$ cat config.mk
export PLATFORM = ihp-sg13g2
export DESIGN_NAME = seg7_scan
export DESIGN_NICKNAME = d
export VERILOG_FILES = /design/src/rtl/seg7_pkg.sv /design/src/rtl/seg7_decode.sv /design/src/rtl/seg7_scan.sv
export SDC_FILE = /design/constraint.sdc
export NUM_CORES = 1
export LEC_CHECK = 0
export ABC_AREA = 1
export BUFFER_PORTS_ARGS = -buffer_cell sg13g2_buf_4
export CORE_MARGIN = 24
export CORE_UTILIZATION = 23
export DETAILED_ROUTE_END_ITERATION = 12
export PLACE_DENSITY = 0.42
export SETUP_SLACK_MARGIN = 0.3
export SYNTH_ARGS = -nofsm -noshare
export SYNTH_HDL_FRONTEND = slang
export SYNTH_SLANG_ARGS = --single-unit
$ cat constraint.sdc
create_clock -name clk -period 4.02 [get_ports clk]
set_clock_uncertainty 0.05 [all_clocks]
set_input_delay 0.201 -clock clk [delete_from_list [all_inputs] [get_ports clk]]
set_output_delay 0.201 -clock clk [all_outputs]
set_load 0.005 [all_outputs]
$ cat src/rtl/seg7_pkg.sv
// Shared constants for the 8-digit seven-segment scanner: digit count and
// active-low segment patterns ordered {g,f,e,d,c,b,a}.
package seg7_pkg;

   localparam int NUM_DIGITS = 8;

   localparam logic [6:0] SEG_OFF = 7'h7F;

   localparam logic [6:0] SEG_0 = 7'b1000000;
   localparam logic [6:0] SEG_1 = 7'b1111001;
   localparam logic [6:0] SEG_2 = 7'b0100100;
   localparam logic [6:0] SEG_3 = 7'b0110000;
   localparam logic [6:0] SEG_4 = 7'b0011001;
   localparam logic [6:0] SEG_5 = 7'b0010010;
   localparam logic [6:0] SEG_6 = 7'b0000010;
   localparam logic [6:0] SEG_7 = 7'b1111000;
   localparam logic [6:0] SEG_8 = 7'b0000000;
   localparam logic [6:0] SEG_9 = 7'b0010000;
   localparam logic [6:0] SEG_A = 7'b0001000;
   localparam logic [6:0] SEG_B = 7'b0000011;
   localparam logic [6:0] SEG_C = 7'b1000110;
   localparam logic [6:0] SEG_D = 7'b0100001;
   localparam logic [6:0] SEG_E = 7'b0000110;
   localparam logic [6:0] SEG_F = 7'b0001110;

endpackage

$ cat src/rtl/seg7_decode.sv
// Combinational hex nibble to active-low seven-segment pattern.
module seg7_decode
   import seg7_pkg::*;
(
   input  logic [3:0] nibble,
   output logic [6:0] seg
);

   always_comb begin
      seg = SEG_OFF;
      case (nibble)
         4'h0: seg = SEG_0;
         4'h1: seg = SEG_1;
         4'h2: seg = SEG_2;
         4'h3: seg = SEG_3;
         4'h4: seg = SEG_4;
         4'h5: seg = SEG_5;
         4'h6: seg = SEG_6;
         4'h7: seg = SEG_7;
         4'h8: seg = SEG_8;
         4'h9: seg = SEG_9;
         4'hA: seg = SEG_A;
         4'hB: seg = SEG_B;
         4'hC: seg = SEG_C;
         4'hD: seg = SEG_D;
         4'hE: seg = SEG_E;
         4'hF: seg = SEG_F;
         default: seg = SEG_OFF;
      endcase
   end

endmodule

$ cat src/rtl/seg7_scan.sv
// Time-multiplexed 8-digit hex display driver with frame-coherent snapshot
// and optional leading-zero blanking; outputs are registered.
module seg7_scan
   import seg7_pkg::*;
#(
   parameter int CLK_DIV = 50000
) (
   input  logic        clk,
   input  logic        reset,
   input  logic [31:0] data_in,
   input  logic        blank_lz,
   output logic [7:0]  an,
   output logic [6:0]  seg,
   output logic        dp
);

   localparam int PW = $clog2(CLK_DIV);
   localparam logic [PW-1:0] DIV_MAX = PW'(CLK_DIV - 1);

   logic [PW-1:0] prescaler;
   logic [2:0]    idx;
   logic [31:0]   snapshot;
   logic          tick;

   logic [3:0]    nibble;
   logic [6:0]    seg_hex;
   logic [7:0]    lz_run;
   logic          run;
   logic          blank;
   logic [7:0]    an_nxt;
   logic [6:0]    seg_nxt;

   logic [7:0]    an_p1;
   logic [6:0]    seg_p1;
   logic          dp_p1;

   assign tick = (prescaler == DIV_MAX);

   // Stage 0: slot timing, digit index and per-frame snapshot
   always_ff @(posedge clk or posedge reset) begin
      if (reset) begin
         prescaler <= '0;
         idx       <= '0;
         snapshot  <= '0;
      end else begin
         if (tick) begin
            prescaler <= '0;
            idx       <= idx + 3'd1;
            if (idx == 3'd7)
               snapshot <= data_in;
         end else begin
            prescaler <= prescaler + PW'(1);
         end
      end
   end

   assign nibble = snapshot[{idx, 2'b00} +: 4];

   seg7_decode u_decode (
      .nibble (nibble),
      .seg    (seg_hex)
   );

   // lz_run[i] is set when nibbles i..7 of the snapshot are all zero
   always_comb begin
      lz_run = '0;
      run    = 1'b1;
      for (int i = NUM_DIGITS - 1; i >= 0; i--) begin
         run       = run & (snapshot[4*i +: 4] == 4'h0);
         lz_run[i] = run;
      end
   end

   assign blank = blank_lz && (idx != 3'd0) && lz_run[idx];

   always_comb begin
      an_nxt  = ~(8'd1 << idx);
      seg_nxt = seg_hex;
      if (blank) begin
         an_nxt  = 8'hFF;
         seg_nxt = SEG_OFF;
      end
   end

   // Stage 1: registered display drive
   always_ff @(posedge clk or posedge reset) begin
      if (reset) begin
         an_p1  <= 8'hFF;
         seg_p1 <= SEG_OFF;
         dp_p1  <= 1'b1;
      end else begin
         an_p1  <= an_nxt;
         seg_p1 <= seg_nxt;
         dp_p1  <= 1'b1;
      end
   end

   assign an  = an_p1;
   assign seg = seg_p1;
   assign dp  = dp_p1;

endmodule

# After elaboration in Yosys (flattened, before gate mapping)
# Memories as Yosys holds them, arrays and structs flattened.
# Index checks and enable logic that the tools add are counted.
# op_classes
bitwise_logic	8
reduce_logical	12
muxes	5
n_shift	2
n_lt_le_gt_ge	1
add_sub_neg	2
eq_ne	2
# ops
cell	n
4-bit zero test	8
32-bit by 6-bit variable part select with 4-bit output	1
16-bit by 1-bit adder with 16-bit output (second input constant)	1
16-bit == test (second input constant)	1
16-bit 2-to-1 mux	1
8-bit 2-to-1 mux	1
8-bit inverter	1
1-bit by 3-bit << shifter with 8-bit output (first input constant)	1
1-bit AND	7
7-bit 2-to-1 mux	1
3-bit by 4-bit less-than comparator with 1-bit output (second input constant)	1
3-bit by 1-bit adder with 3-bit output (second input constant)	1
1-bit binary-select mux with 3-bit select	1
3-bit == test (second input constant)	1
3-bit nonzero test	1
1-bit logical AND	2
2-bit AND reduction	1
1-bit 2-to-1 mux	1
# totals
regBits	66
mem_bits_ro	112
word_cells	38
in_bits	35
n_memories	1
# mem_list
memory	depth	word_bits	read_ports	rd_clocked_by_memory_dff	wr	line	text
(no name shown)	16	7	1	0	0	seg7_decode.sv:11	case (nibble)

# Longest topological paths before layout
# Gate-level depths: netlist (run 1).
# logic_depth
depth_word	12
depth_mapped	13
depth_no_buf	13

# By module
# From an unflattened synthesis (run 1), not the netlist that was laid out.
# hier_totals
cells_unflattened	311
hier_area_um2	5633.4
# by_module_without_submodules
mod	area_each_um2	n_inst	seq_area_each_um2	cells_per_inst
seg7_scan	5310.4	1	3233.3	272
seg7_decode	323.0	1	0.0	39

# Least setup slack after synthesis (run 1)
# No wires, ideal clock.
# synth_path
kind	register to register
from	reg prescaler[0]
to	reg prescaler[15]
required_time_ns	3.851
slack_ns	2.581
setup_time_ns	0.119
arrival_ns	1.270
synth_period_minus_slack_ns	1.439
path_stages_with_launch	10
cell_sequence	dfrbpq_1 nand2_2 nor3_2 nand4_1 nor3_2 nand3_1 nor3_2 nand2_2 nand2b_2 nor2b_2
# synth_between
elab_chain_cells	2
# synth_rtl
element	line	text
start, declared	seg7_scan.sv:20	logic [PW-1:0] prescaler;
start signal, assigned	seg7_scan.sv:52	prescaler <= prescaler + PW'(1);
16-bit by 1-bit adder with 16-bit output or 16-bit == test (tied branches)	seg7_scan.sv:52, seg7_scan.sv:37	
16-bit 2-to-1 mux *	seg7_scan.sv:46	if (tick) begin
# Every way passes the cells marked *; elsewhere a longest branch is shown, timed or not.
# A chain may end at the register's enable or synchronous reset.

# Final worst setup path (run 1)
# Same ends and word-level chain as after synthesis.

==> key figures, run 1 <==
Yosys
  – Complex-gate fraction of the synthesized area: 6.183%
  – Synth cell types: 27
  – FF+latch count, synth: 66
  – Post-synthesis simple-gate area fraction: 18.11%
  – Syn Area/Cell: 17.70 µm²
  – XOR/XNOR Fraction of Synth Area: 2.320%
  – Main combinational cell family by area after synthesis: simple AND/OR/NAND/NOR gates
  – Leading area contributor after synthesis: dfrbpq_1
  – Syn. warnings: 1
  – Mapped Nets: 353
  – Mux cell area share after synthesis: 10.31%
  – Synth Instances: 318
  – Synth area leaders: dfrbpq_1 (57%), mux2_1 (10%), inv_1 (4.7%)
  – Synth top area share: 57.43%
  – Register area share after synthesis: 57.43%
  – Syn Std Cell Area: 5630 µm²

GRT
  – GRT Overall Usage: 3.825%
  – Vias in the first global route: 2,495
  – Largest net degree at the start of global routing: 17
  – First-pass GRT wire length: 17.44 mm
  – Initial antenna violation count: 0
  – Congestion Overflow GR: 0

Drt
  – Initial drt markers: 70
  – Initial DRT Pass Iterations: 4
  – Wl on Metal2: 5.732 mm
  – DR vias: 2,309
  – DRC violations left: 0
  – Via density: 5.618
  – WL Metal3: 5.437 mm
  – Wirelength per Cell: 27.57 µm
  – Post-Route WL: 11.33 mm
  – DRT antenna net count: 0
  – Metal4 WL: 161 µm

STA
  – Final period utilization: 41.97%
  – Worst slew pin tran: 0.3509 ns
  – Unrepaired setup endpoints after global routing: false
  – Final Hold Vio Count: 0
  – Worst relative slew slack: 86.01%
  – Setup-failing EPs final: 0
  – Final Max Tran Viols: 0
  – Tmin final: 1.687 ns
  – Max-fanout violation count: 1
  – TNS Setup: 0 ns
  – Fmax: 592.8 MHz

Critical path
  – Worst-case reg-to-reg path depth: 9
  – Crit path max fanout: 4
  – Reg-to-Reg Start: prescaler[0]$_DFF_PP0_
  – Critical path class: reg2reg
  – R2R Setup Slk: 2.33 ns
  – Worst Path Arrival: 1.81 ns
  – Crit. End Element: flip-flop
  – Worst Path Required: 4.14 ns
  – R2R Path End: prescaler[15]$_DFF_PP0_
  – Startpoint Class: flip-flop

Run status
  – Status: complete, but fails checks
  – Violated checks: fanout limit

Clock network
  – Clk sink count: 66
  – CTS H-Tree Depth: 4
  – Post-CTS Setup Repair Bufs: 0
  – Post_cts resized: 0
  – CTS tree: done
  – Clock Path Buffers: 2
  – Num CTS Buffers: 17
  – Clock Latency Late Sink: 0.30 ns
  – Clock root cell: buf_8
  – Clock transition at the registers of the reported paths: 0.03 ns

Layout
  – Share of cells above drive strength 1: 18.00%
  – Antenna fix cells: 0
  – Final Non-Filler Cells: 411
  – Area Growth Syn to Fin: 29.62%
  – Final nets: 434
  – Design area: 7298 µm²
  – Filler instances: 1,555

Placed design
  – Final RePlAce weighted congestion: 0.5023
  – IO buf count: 49
  – Cell Area, Placed: 6407 µm²
  – Inst Count DP: 376
  – DP HPWL: 9.064 mm

Die
  – Initial core utilization: 23.87%
  – # rows: 40
  – Die span in x: 204.5 µm
  – Die area: 41,800 µm²
  – I/O Pins: 51
  – CORE AREA: 23,590 µm²
  – Die height: 204.5 µm
  – Tap cells: 0

Worst hold path
  – WHS Path Cells: 2
  – Worst Hold Endpoint: snapshot[21]$_DFFE_PP0P_
  – Hold/Removal Path Class: in2reg
  – Min-delay src: data_in[21]

Power
  – Worst vdd ir: 3244 µV
  – Pwr dens: 248.8 nW/µm²
  – Leak pwr: 1068 nW

Run
  – Max_cap viols: 0
[per-stage QoR]
stage | power (mW) | hold WS (ns) | utilization (%) | worst slack, ns
final | 1.815 | 0.04450 | 30.94 | 2.333
after global routing | 1.872 | 0.0007079 | 30.94 | 2.084
after CTS | 1.832 | 0.02618 | 30.66 | 2.320
after detailed placement | 0.9713 | 0.2240 | 27.16 | 2.329
after global placement | 0.9716 | 0.2195 | 27.16 | 2.352
after floorplan | 0.9338 | 0.2078 | - | 2.407
[report_power, final]
group	switching [mW]	total [mW]	internal [mW]
registers	0.00940	0.900	0.891
clock network	0.244	0.850	0.605
logic	0.0270	0.0654	0.0383
total	0.281	1.82	1.53
[routing by layer]
| layer | track usage (%) | up-vias | share of wire (%) |
|---|---|---|---|
| Metal3 | 6.663 | 30 | 48 |
| Metal2 | 8.850 | 1008 | 51 |
| Metal5 | 0 | - | 0 |
| Metal4 | 0 | 0 | 1.4 |
| Metal1 | - | 1271 | - |
[logic make-up after synthesis]
family	Yosys count
mux	32
other cells	1
flops	66
compound gates	36
simple gates	119
xor+xnor	9
buf+inv	55
[cell usage in the layout, fill, tap and decap left out, types with 11 or more instances in the layout]
| cell | count |
|---|---|
| dfrbpq_1 | 66 |
| inv_1 | 63 |
| buf_4 | 49 |
| nand2_1 | 36 |
| mux2_1 | 32 |
| nor2_1 | 28 |
| a21oi_1 | 17 |
| buf_16 | 16 |
| buf_1 | 15 |
| nor3_1 | 11 |
| nand3_1 | 11 |
[layout make-up]
cell class | instances | area [µm²] | share of cell area, %
Timing Repair Buffer | 68 | 885.4 | 12.13
Sequential cell | 66 | 3233 | 44.31
Tie cell | 1 | 7.258 | 0.09945
Clock inverter | 14 | 76.20 | 1.044
Inverter | 49 | 266.7 | 3.655
Multi-Input combinational cell | 196 | 2079 | 28.49
Clock buffer | 17 | 749.3 | 10.27
[sequential cells by signal, summed over array words and instances (netlist names)]
register   flops
prescaler     16
seg            7
snapshot      32
idx            3
an             8
[synth_stat cells, drive strengths merged]
cell type,number
a21oi,17
inv,49
o21ai,10
a22oi,7
mux2,32
nor3,14
a21o,1
xnor2,7
nand3,11
buf,6
and2,3
nand4,3
nand2,38
xor2,2
a221oi,1
tiehi,1
nor4,5
dfrbpq,66
nor2b,11
nor2,29
nand2b,4
and4,1
[worst max path at each step]
stage	from	endpoint	slack (ns)	cells after the start
after floorplan	reset	an[0]$_DFF_PP1_	2.41	1
after global placement	idx[1]$_DFFE_PP0P_	seg[3]$_DFF_PP1_	2.35	13
after detailed placement	prescaler[0]$_DFF_PP0_	prescaler[15]$_DFF_PP0_	2.33	9
after CTS	prescaler[0]$_DFF_PP0_	prescaler[15]$_DFF_PP0_	2.32	9
after global routing	prescaler[0]$_DFF_PP0_	prescaler[15]$_DFF_PP0_	2.08	9
final	prescaler[0]$_DFF_PP0_	prescaler[15]$_DFF_PP0_	2.33	9
[worst max-delay path: stages (launching register included)]
cell	delay (ns)
dfrbpq_1	0.21
nand2_2	0.09
nor3_2	0.13
nand4_1	0.26
nor3_2	0.19
nand3_1	0.25
nor3_2	0.19
nand2_2	0.09
nand2b_2	0.04
nor2b_2	0.09
[repair_timing]
action / CTS / global route
setup endpoints to repair: 0 / 0
hold buffers: 0 / 4
endpoints found under the hold margin: 0 / 4
(Power assumes the default switching activity.)
==> run 2, diff against run 1 <==
==> constraint.sdc (replaced) <==
create_clock -name clk -period 1.6 [get_ports clk]
set_clock_uncertainty 0.05 [all_clocks]
set_input_delay 0.08 -clock clk [delete_from_list [all_inputs] [get_ports clk]]
set_output_delay 0.08 -clock clk [all_outputs]
set_load 0.005 [all_outputs]
==> run 2 against run 1 <==
Effect of this change: the flow still finishes with violations (fanout limit); largest power group unchanged; setup slack lost 2.2 ns; global-route usage grew 0.28 points; sequential power grew to 2.5 times the previous value; highest routed layer is now Metal5.
==> key figures, run 2 (synthesis results as in run 1) <==
Clock network
  – CTS H-Tree Depth: 4 (unchanged)
  – Clock transition at the registers of the reported paths: 0.03 ns (about the same)
  – Clock Latency Late Sink: 0.29 ns (about the same)
  – Clock Path Buffers: 2 (unchanged)
  – Clk sink count: 66 (unchanged)
  – Clock root cell: buf_8
  – Num CTS Buffers: 17 (unchanged)
  – CTS tree: done

Die
  – Die area: 41,800 µm² (unchanged)
  – # rows: 40 (unchanged)
  – CORE AREA: 23,590 µm² (unchanged)
  – Die height: 204.5 µm (unchanged)
  – Die span in x: 204.5 µm (unchanged)
  – Tap cells: 0 (unchanged)
  – Initial core utilization: 23.87% (unchanged)
  – I/O Pins: 51 (unchanged)

Placed design
  – IO buf count: 49 (unchanged)
  – Cell Area, Placed: 6512 µm² (+1.6%)
  – Final RePlAce weighted congestion: 0.5088 (+1.3%)
  – DP HPWL: 9.087 mm (+0.25%)

Layout
  – Commonest non-fill, non-tap cell in the layout: buf_1
  – Antenna fix cells: 0 (unchanged)
  – Max reg flops: 32 (unchanged)
  – Share of cells above drive strength 1: 28.68% (+11 points)
  – Design area: 8769 µm² (+20%)
  – Reg area: 3246 µm² (+0.39%)
  – Filler instances: 1,484 (-4.6%)
  – Multi-input gate area: 2221 µm² (+6.8%)
  – Reg with most FFs: snapshot
  – Area Growth Syn to Fin: 55.75%
  – Commonest non-fill, non-tap cells in the layout: buf_1 (70), dfrbpq_1 (59), buf_4 (50)
  – Final nets: 539 (+24%)

STA
  – Fmax: 686.6 MHz (+16%)
  – TNS Setup: 0 ns (unchanged)
  – Fin Hold WS: 0.1809 ns (+0.1364 ns)
  – Final period utilization: 91.03% (+49 points)
  – Unrepaired setup endpoints after global routing: true
  – Worst relative slew slack: 89.58% (+3.6 points)
  – Tmin final: 1.457 ns (-0.2305 ns)
  – Final Hold Vio Count: 0 (unchanged)
  – Setup-failing EPs final: 0 (unchanged)
  – Max-fanout violation count: 1 (unchanged)
  – Worst slew pin tran: 0.2613 ns (-0.08957 ns)
  – Final Max Tran Viols: 0 (unchanged)

Run status
  – Violated checks: fanout limit
  – Status: complete, but fails checks

Power
  – Reg power frac: 49.0% (-0.6 points)
  – Pwr dens: 527.2 nW/µm² (+110%)
  – Pint: 3.903 mW (+150%)
  – Gate power share: 4.9% (+1.3 points)
  – Leak pwr: 998.4 nW (-6.5%)
  – Switch Pwr: 0.7185 mW (+160%)
  – Sw Ratio: 15.54% (+0.077 points)
  – Worst vdd ir: 8956 µV (+180%)
  – Clock group share of total power: 46.1% (-0.7 points)

Critical path
  – Crit. End Element: flip-flop
  – Critical path class: reg2reg
  – Crit path max fanout: 2 (-2)
  – Startpoint Class: flip-flop
  – Worst Path Arrival: 1.58 ns (-0.23 ns)
  – Worst Path Required: 1.73 ns (-2.41 ns)
  – R2R Setup Slk: 0.14 ns (-2.19 ns)

GRT
  – Largest net degree at the start of global routing: 17 (unchanged)
  – Congestion Overflow GR: 0 (unchanged)
  – First-pass GRT wire length: 19.05 mm (+9.2%)
  – Initial antenna violation count: 0 (unchanged)
  – GRT Overall Usage: 4.101% (+0.28 points)
  – Vias in the first global route: 2,893 (+16%)

Drt
  – Wirelength per Cell: 24.43 µm (-11%)
  – DRT antenna net count: 0 (unchanged)
  – Via density: 5.364 (-4.5%)
  – Initial DRT Pass Iterations: 4 (unchanged)
  – Post-Route WL: 12.61 mm (+11%)
  – DR vias: 2,768 (+20%)
  – Initial drt markers: 154 (+120%)
  – DRC violations left: 0 (unchanged)

Worst hold path
  – Hold/Removal Path Class: in2reg

Run
  – Max_cap viols: 0 (unchanged)
==> run 2: cell count changes in the layout (fill, tap and decap cells not counted), sizes merged <==
cell,change
buf,+76
dlygate4sd3,+29
==> run 2: routing by layer <==
| metal | wire length [µm] | global-route usage, % | share of wire [%] |
|---|---|---|---|
| Metal2 | 6340 | 9.313 | 50 |
| Metal3 | 5870 | 7.165 | 47 |
| Metal4 | 382 | 0.1473 | 3.0 |
| Metal5 | 11 | 0 | 0.087 |
==> run 2: critical path: stages (launching register included) <==
cell	delay, ns
dfrbpq_2	0.19
nand2_2	0.06
buf_1	0.07
buf_1	0.06
buf_1	0.06
buf_1	0.06
buf_2	0.07
buf_1	0.06
buf_1	0.06
buf_1	0.06
buf_1	0.06
buf_1	0.07
buf_1	0.06
buf_1	0.06
buf_2	0.07
o21ai_1	0.10
and2_1	0.09
==> run 2: power groups by stage <==
stage	registers (mW)	clock network [mW]	logic (mW)
floorplan	2.27	0	0.0735
global placement	2.28	0	0.164
detailed placement	2.28	0	0.163
CTS	2.27	2.17	0.217
global route	2.27	2.23	0.247
finish	2.27	2.13	0.227
==> run 2: per-stage QoR <==
stage	instances	worst slack [ns]	utilization, %	power, mW
2_1_floorplan	318	0.1757	-	2.344
3_5_place_dp	388	0.06983	27.61	2.444
5_1_grt	516	0.01289	37.18	4.750
3_3_place_gp	388	0.08130	27.61	2.446
6_report	516	0.1434	37.18	4.623
4_1_cts	483	0.2179	35.14	4.653
==> run 2: path summary, 6_finish.rpt <==
check | startpoint | cells after the start | to
max | prescaler[0]$_DFF_PP0_ | 16 | prescaler[3]$_DFF_PP0_
min | blank_lz | 5 | an[7]$_DFF_PP1_
max reg2reg | prescaler[0]$_DFF_PP0_ | 16 | prescaler[3]$_DFF_PP0_
min reg2reg | prescaler[2]$_DFF_PP0_ | 1 | prescaler[2]$_DFF_PP0_
max in group asynchronous | reset | 5 | snapshot[29]$_DFFE_PP0P_
min in group asynchronous | reset | 3 | prescaler[12]$_DFF_PP0_
==> run 2: timing repair <==
item                                   CTS  global route
setup buffers                           31            33
pin swaps                               12            27
gates resized for setup                 32            53
hold buffers                            33             0
endpoints found under the hold margin   33             0
setup endpoints to repair               40            54
==> run 2: final cells by class <==
class / instances / area share [%]
clock inverters: 14 / 0.8690
multi-input cells: 196 / 25.33
inverters: 49 / 3.559
clock buffers: 17 / 8.545
tie cells: 1 / 0.08276
repair buffers: 173 / 24.60
flip-flops and latches: 66 / 37.02
==> run 3, diff against run 2 <==
--- a/config.mk
+++ b/config.mk
@@ -7,6 +7,7 @@
 export LEC_CHECK = 0
 export ABC_AREA = 1
 export BUFFER_PORTS_ARGS = -buffer_cell sg13g2_buf_4
+export CORE_ASPECT_RATIO = 0.8
 export CORE_MARGIN = 24
 export CORE_UTILIZATION = 23
 export DETAILED_ROUTE_END_ITERATION = 12
==> run 3 against run 2 <==
Effect of this change: the run still ends with fanout limit unresolved; sequential power about the same; setup slack improved by 0.15 ns; worst hold slack improved by 0.028 ns; global-route usage decreased by 0.093 points; power about the same; utilization decreased by 0.76 points; sequential share of layout area increased by 0.47 points; combinational power about the same; clock power about the same; critical path type unchanged; critical endpoint is now snapshot[23]$_DFFE_PP0P_.
==> key figures, run 3 (synthesis results as in run 1) <==
Power
  – Leak pwr: 1012 nW (+1.4%)
  – Worst vdd ir: 7526 µV (-16%)
  – Pwr dens: 533.8 nW/µm² (+1.2%)

GRT
  – Vias in the first global route: 2,830 (-2.2%)
  – Largest net degree at the start of global routing: 17 (unchanged)
  – Congestion Overflow GR: 0 (unchanged)
  – GRT Overall Usage: 4.008% (-0.093 points)
  – First-pass GRT wire length: 18.64 mm (-2.2%)
  – Initial antenna violation count: 0 (unchanged)

STA
  – Final period utilization: 81.85% (-9.2 points)
  – Final Hold Vio Count: 0 (unchanged)
  – Fin Hold WS: 0.2093 ns (+0.02835 ns)
  – Final Max Tran Viols: 0 (unchanged)
  – Fmax: 763.6 MHz (+11%)
  – Max-fanout violation count: 1 (unchanged)
  – TNS Setup: 0 ns (unchanged)
  – Worst relative slew slack: 90.83% (+1.2 points)
  – Setup-failing EPs final: 0 (unchanged)
  – Tmin final: 1.310 ns (-0.1469 ns)
  – Unrepaired setup endpoints after global routing: true
  – Worst slew pin tran: 0.2300 ns (-0.03129 ns)

Drt
  – Initial DRT Pass Iterations: 4 (unchanged)
  – DRT antenna net count: 0 (unchanged)
  – Post-Route WL: 12.46 mm (-1.2%)
  – DRC violations left: 0 (unchanged)
  – Wirelength per Cell: 25.17 µm (+3.0%)
  – DR vias: 2,645 (-4.4%)
  – Initial drt markers: 100 (-35%)
  – Via density: 5.343 (-0.39%)

Die
  – CORE AREA: 23,780 µm² (+0.80%)
  – Initial core utilization: 23.68% (-0.19 points)
  – I/O Pins: 51 (unchanged)
  – Tap cells: 0 (unchanged)
  – Die span in x: 222.9 µm (+9.0%)
  – # rows: 36 (-10%)
  – Die area: 41,900 µm² (+0.23%)
  – Die height: 187.9 µm (-8.1%)

Layout
  – Commonest non-fill, non-tap cell in the layout: dfrbpq_1
  – Reg with most FFs: snapshot
  – Commonest non-fill, non-tap cells in the layout: dfrbpq_1 (59), buf_4 (52), inv_1 (49)
  – Area Growth Syn to Fin: 53.79%
  – Final core area utilization: 36.42% (-0.76 points)
  – Final nets: 518 (-3.9%)
  – Antenna fix cells: 0 (unchanged)
  – Share of cells above drive strength 1: 29.90% (+1.2 points)
  – Final Non-Filler Cells: 495 (-4.1%)
  – Max reg flops: 32 (unchanged)
  – Filler instances: 1,528 (+3.0%)

Run status
  – Status: complete, but fails checks
  – Violated checks: fanout limit

Critical path
  – Crit path max fanout: 8 (+6)
  – Worst Path Arrival: 1.43 ns (-0.15 ns)
  – R2R Setup Slk: 0.29 ns (+0.15 ns)
  – Crit. End Element: flip-flop
  – CP bufs+invs: 5 (-8)
  – Stages on the worst setup path: 10 (-6)
  – Critical path class: reg2reg
  – Worst-case reg-to-reg path depth: 10 (-6)
  – CP peak stage delay: 0.19 ns (about the same)
  – Most common cell on crit path: nand2_2
  – Largest delay contributor family on the critical path: simple AND/OR/NAND/NOR gates
  – R2R Path End: snapshot[23]$_DFFE_PP0P_
  – Reg-to-Reg Start: prescaler[0]$_DFF_PP0_
  – Worst Path Required: 1.72 ns (about the same)
  – CP Cell Sequence: nand2_2 -> nor3_2 -> buf_1 -> buf_2 -> inv_4 -> nor4_2 -> nand2_2 -> buf_8 -> buf_16 -> mux2_1
  – Startpoint Class: flip-flop
  – CP max-delay cell: dfrbpq_2

Clock network
  – Clock transition at the registers of the reported paths: 0.03 ns (about the same)
  – Clock Latency Late Sink: 0.29 ns (about the same)
  – Clock Path Buffers: 2 (unchanged)
  – Num CTS Buffers: 17 (unchanged)
  – CTS H-Tree Depth: 4 (unchanged)
  – Clk sink count: 66 (unchanged)
  – Clock root cell: buf_8
  – CTS tree: done

Run
  – Max_cap viols: 0 (unchanged)

Placed design
  – DP HPWL: 9.314 mm (+2.5%)
  – Inst Count DP: 388 (unchanged)
  – Final RePlAce weighted congestion: 0.4921 (-3.3%)
  – IO buf count: 49 (unchanged)

Worst hold path
  – Hold/Removal Path Class: in2reg
  – Worst Hold Endpoint: seg[3]$_DFF_PP1_
  – Min-delay src: blank_lz
  – WHS Path Cells: 7 (+2)
run 3: what timing repair did:
action                                  4_1_cts  5_1_grt
endpoints found under the setup margin       41       52
hold buffers                                 33        0
pin swaps                                    13       30
gates resized for setup                      26       66
endpoints found under the hold margin        33        0
setup buffers                                16       27
run 3: worst max-delay path by stage:
stage / endpoint / slack [ns] / start
5_1_grt: prescaler[15]$_DFF_PP0_ / 0.17 / prescaler[2]$_DFF_PP0_
6_report: snapshot[23]$_DFFE_PP0P_ / 0.29 / prescaler[0]$_DFF_PP0_
4_1_cts: prescaler[15]$_DFF_PP0_ / 0.22 / prescaler[1]$_DFF_PP0_
3_3_place_gp: seg[3]$_DFF_PP1_ / 0.03 / idx[1]$_DFFE_PP0P_
3_5_place_dp: seg[3]$_DFF_PP1_ / 0.04 / idx[1]$_DFFE_PP0P_
2_1_floorplan: prescaler[15]$_DFF_PP0_ / 0.18 / prescaler[0]$_DFF_PP0_
run 3: worst min-delay path: cells and delay by family:
kind | cells | cell delay, ns
buf+inv | 1 | 0.06
simple gates | 6 | 0.35
run 3: final cells by class:
type	count	area [µm²]	share of cell area [%]
clock buffers	17	749.3	8.655
clock inverters	14	76.20	0.8801
inverters	49	321.1	3.709
multi-input cells	196	2208	25.50
flip-flops and latches	66	3246	37.49
tie cells	1	7.258	0.08382
repair buffers	152	2050	23.68
run 3: report_power, final:
group	switching, mW	total, mW	internal [mW]
logic	0.0825	0.228	0.146
clock network	0.609	2.13	1.52
registers	0.0245	2.26	2.24
run 3: metrics by stage:
stage	cell area, µm²	setup slack (ns)	power (mW)
final	8658	0.2904	4.622
after global routing	8658	0.1730	4.761
after CTS	8101	0.2199	4.653
after detailed placement	6516	0.03739	2.444
after global placement	6516	0.03307	2.445
after floorplan	5634	0.1757	2.344
run 3: metal layers:
| layer | routed length [µm] | vias to the layer above | GRT usage [%] | part of all wire (%) |
|---|---|---|---|---|
| Metal1 | - | 1441 | - | - |
| Metal2 | 6264 | 1173 | 8.751 | 50 |
| Metal3 | 6070 | 31 | 7.332 | 49 |
| Metal4 | 124 | 0 | 0.05148 | 1.0 |
| Metal5 | 0 | - | 0 | 0 |
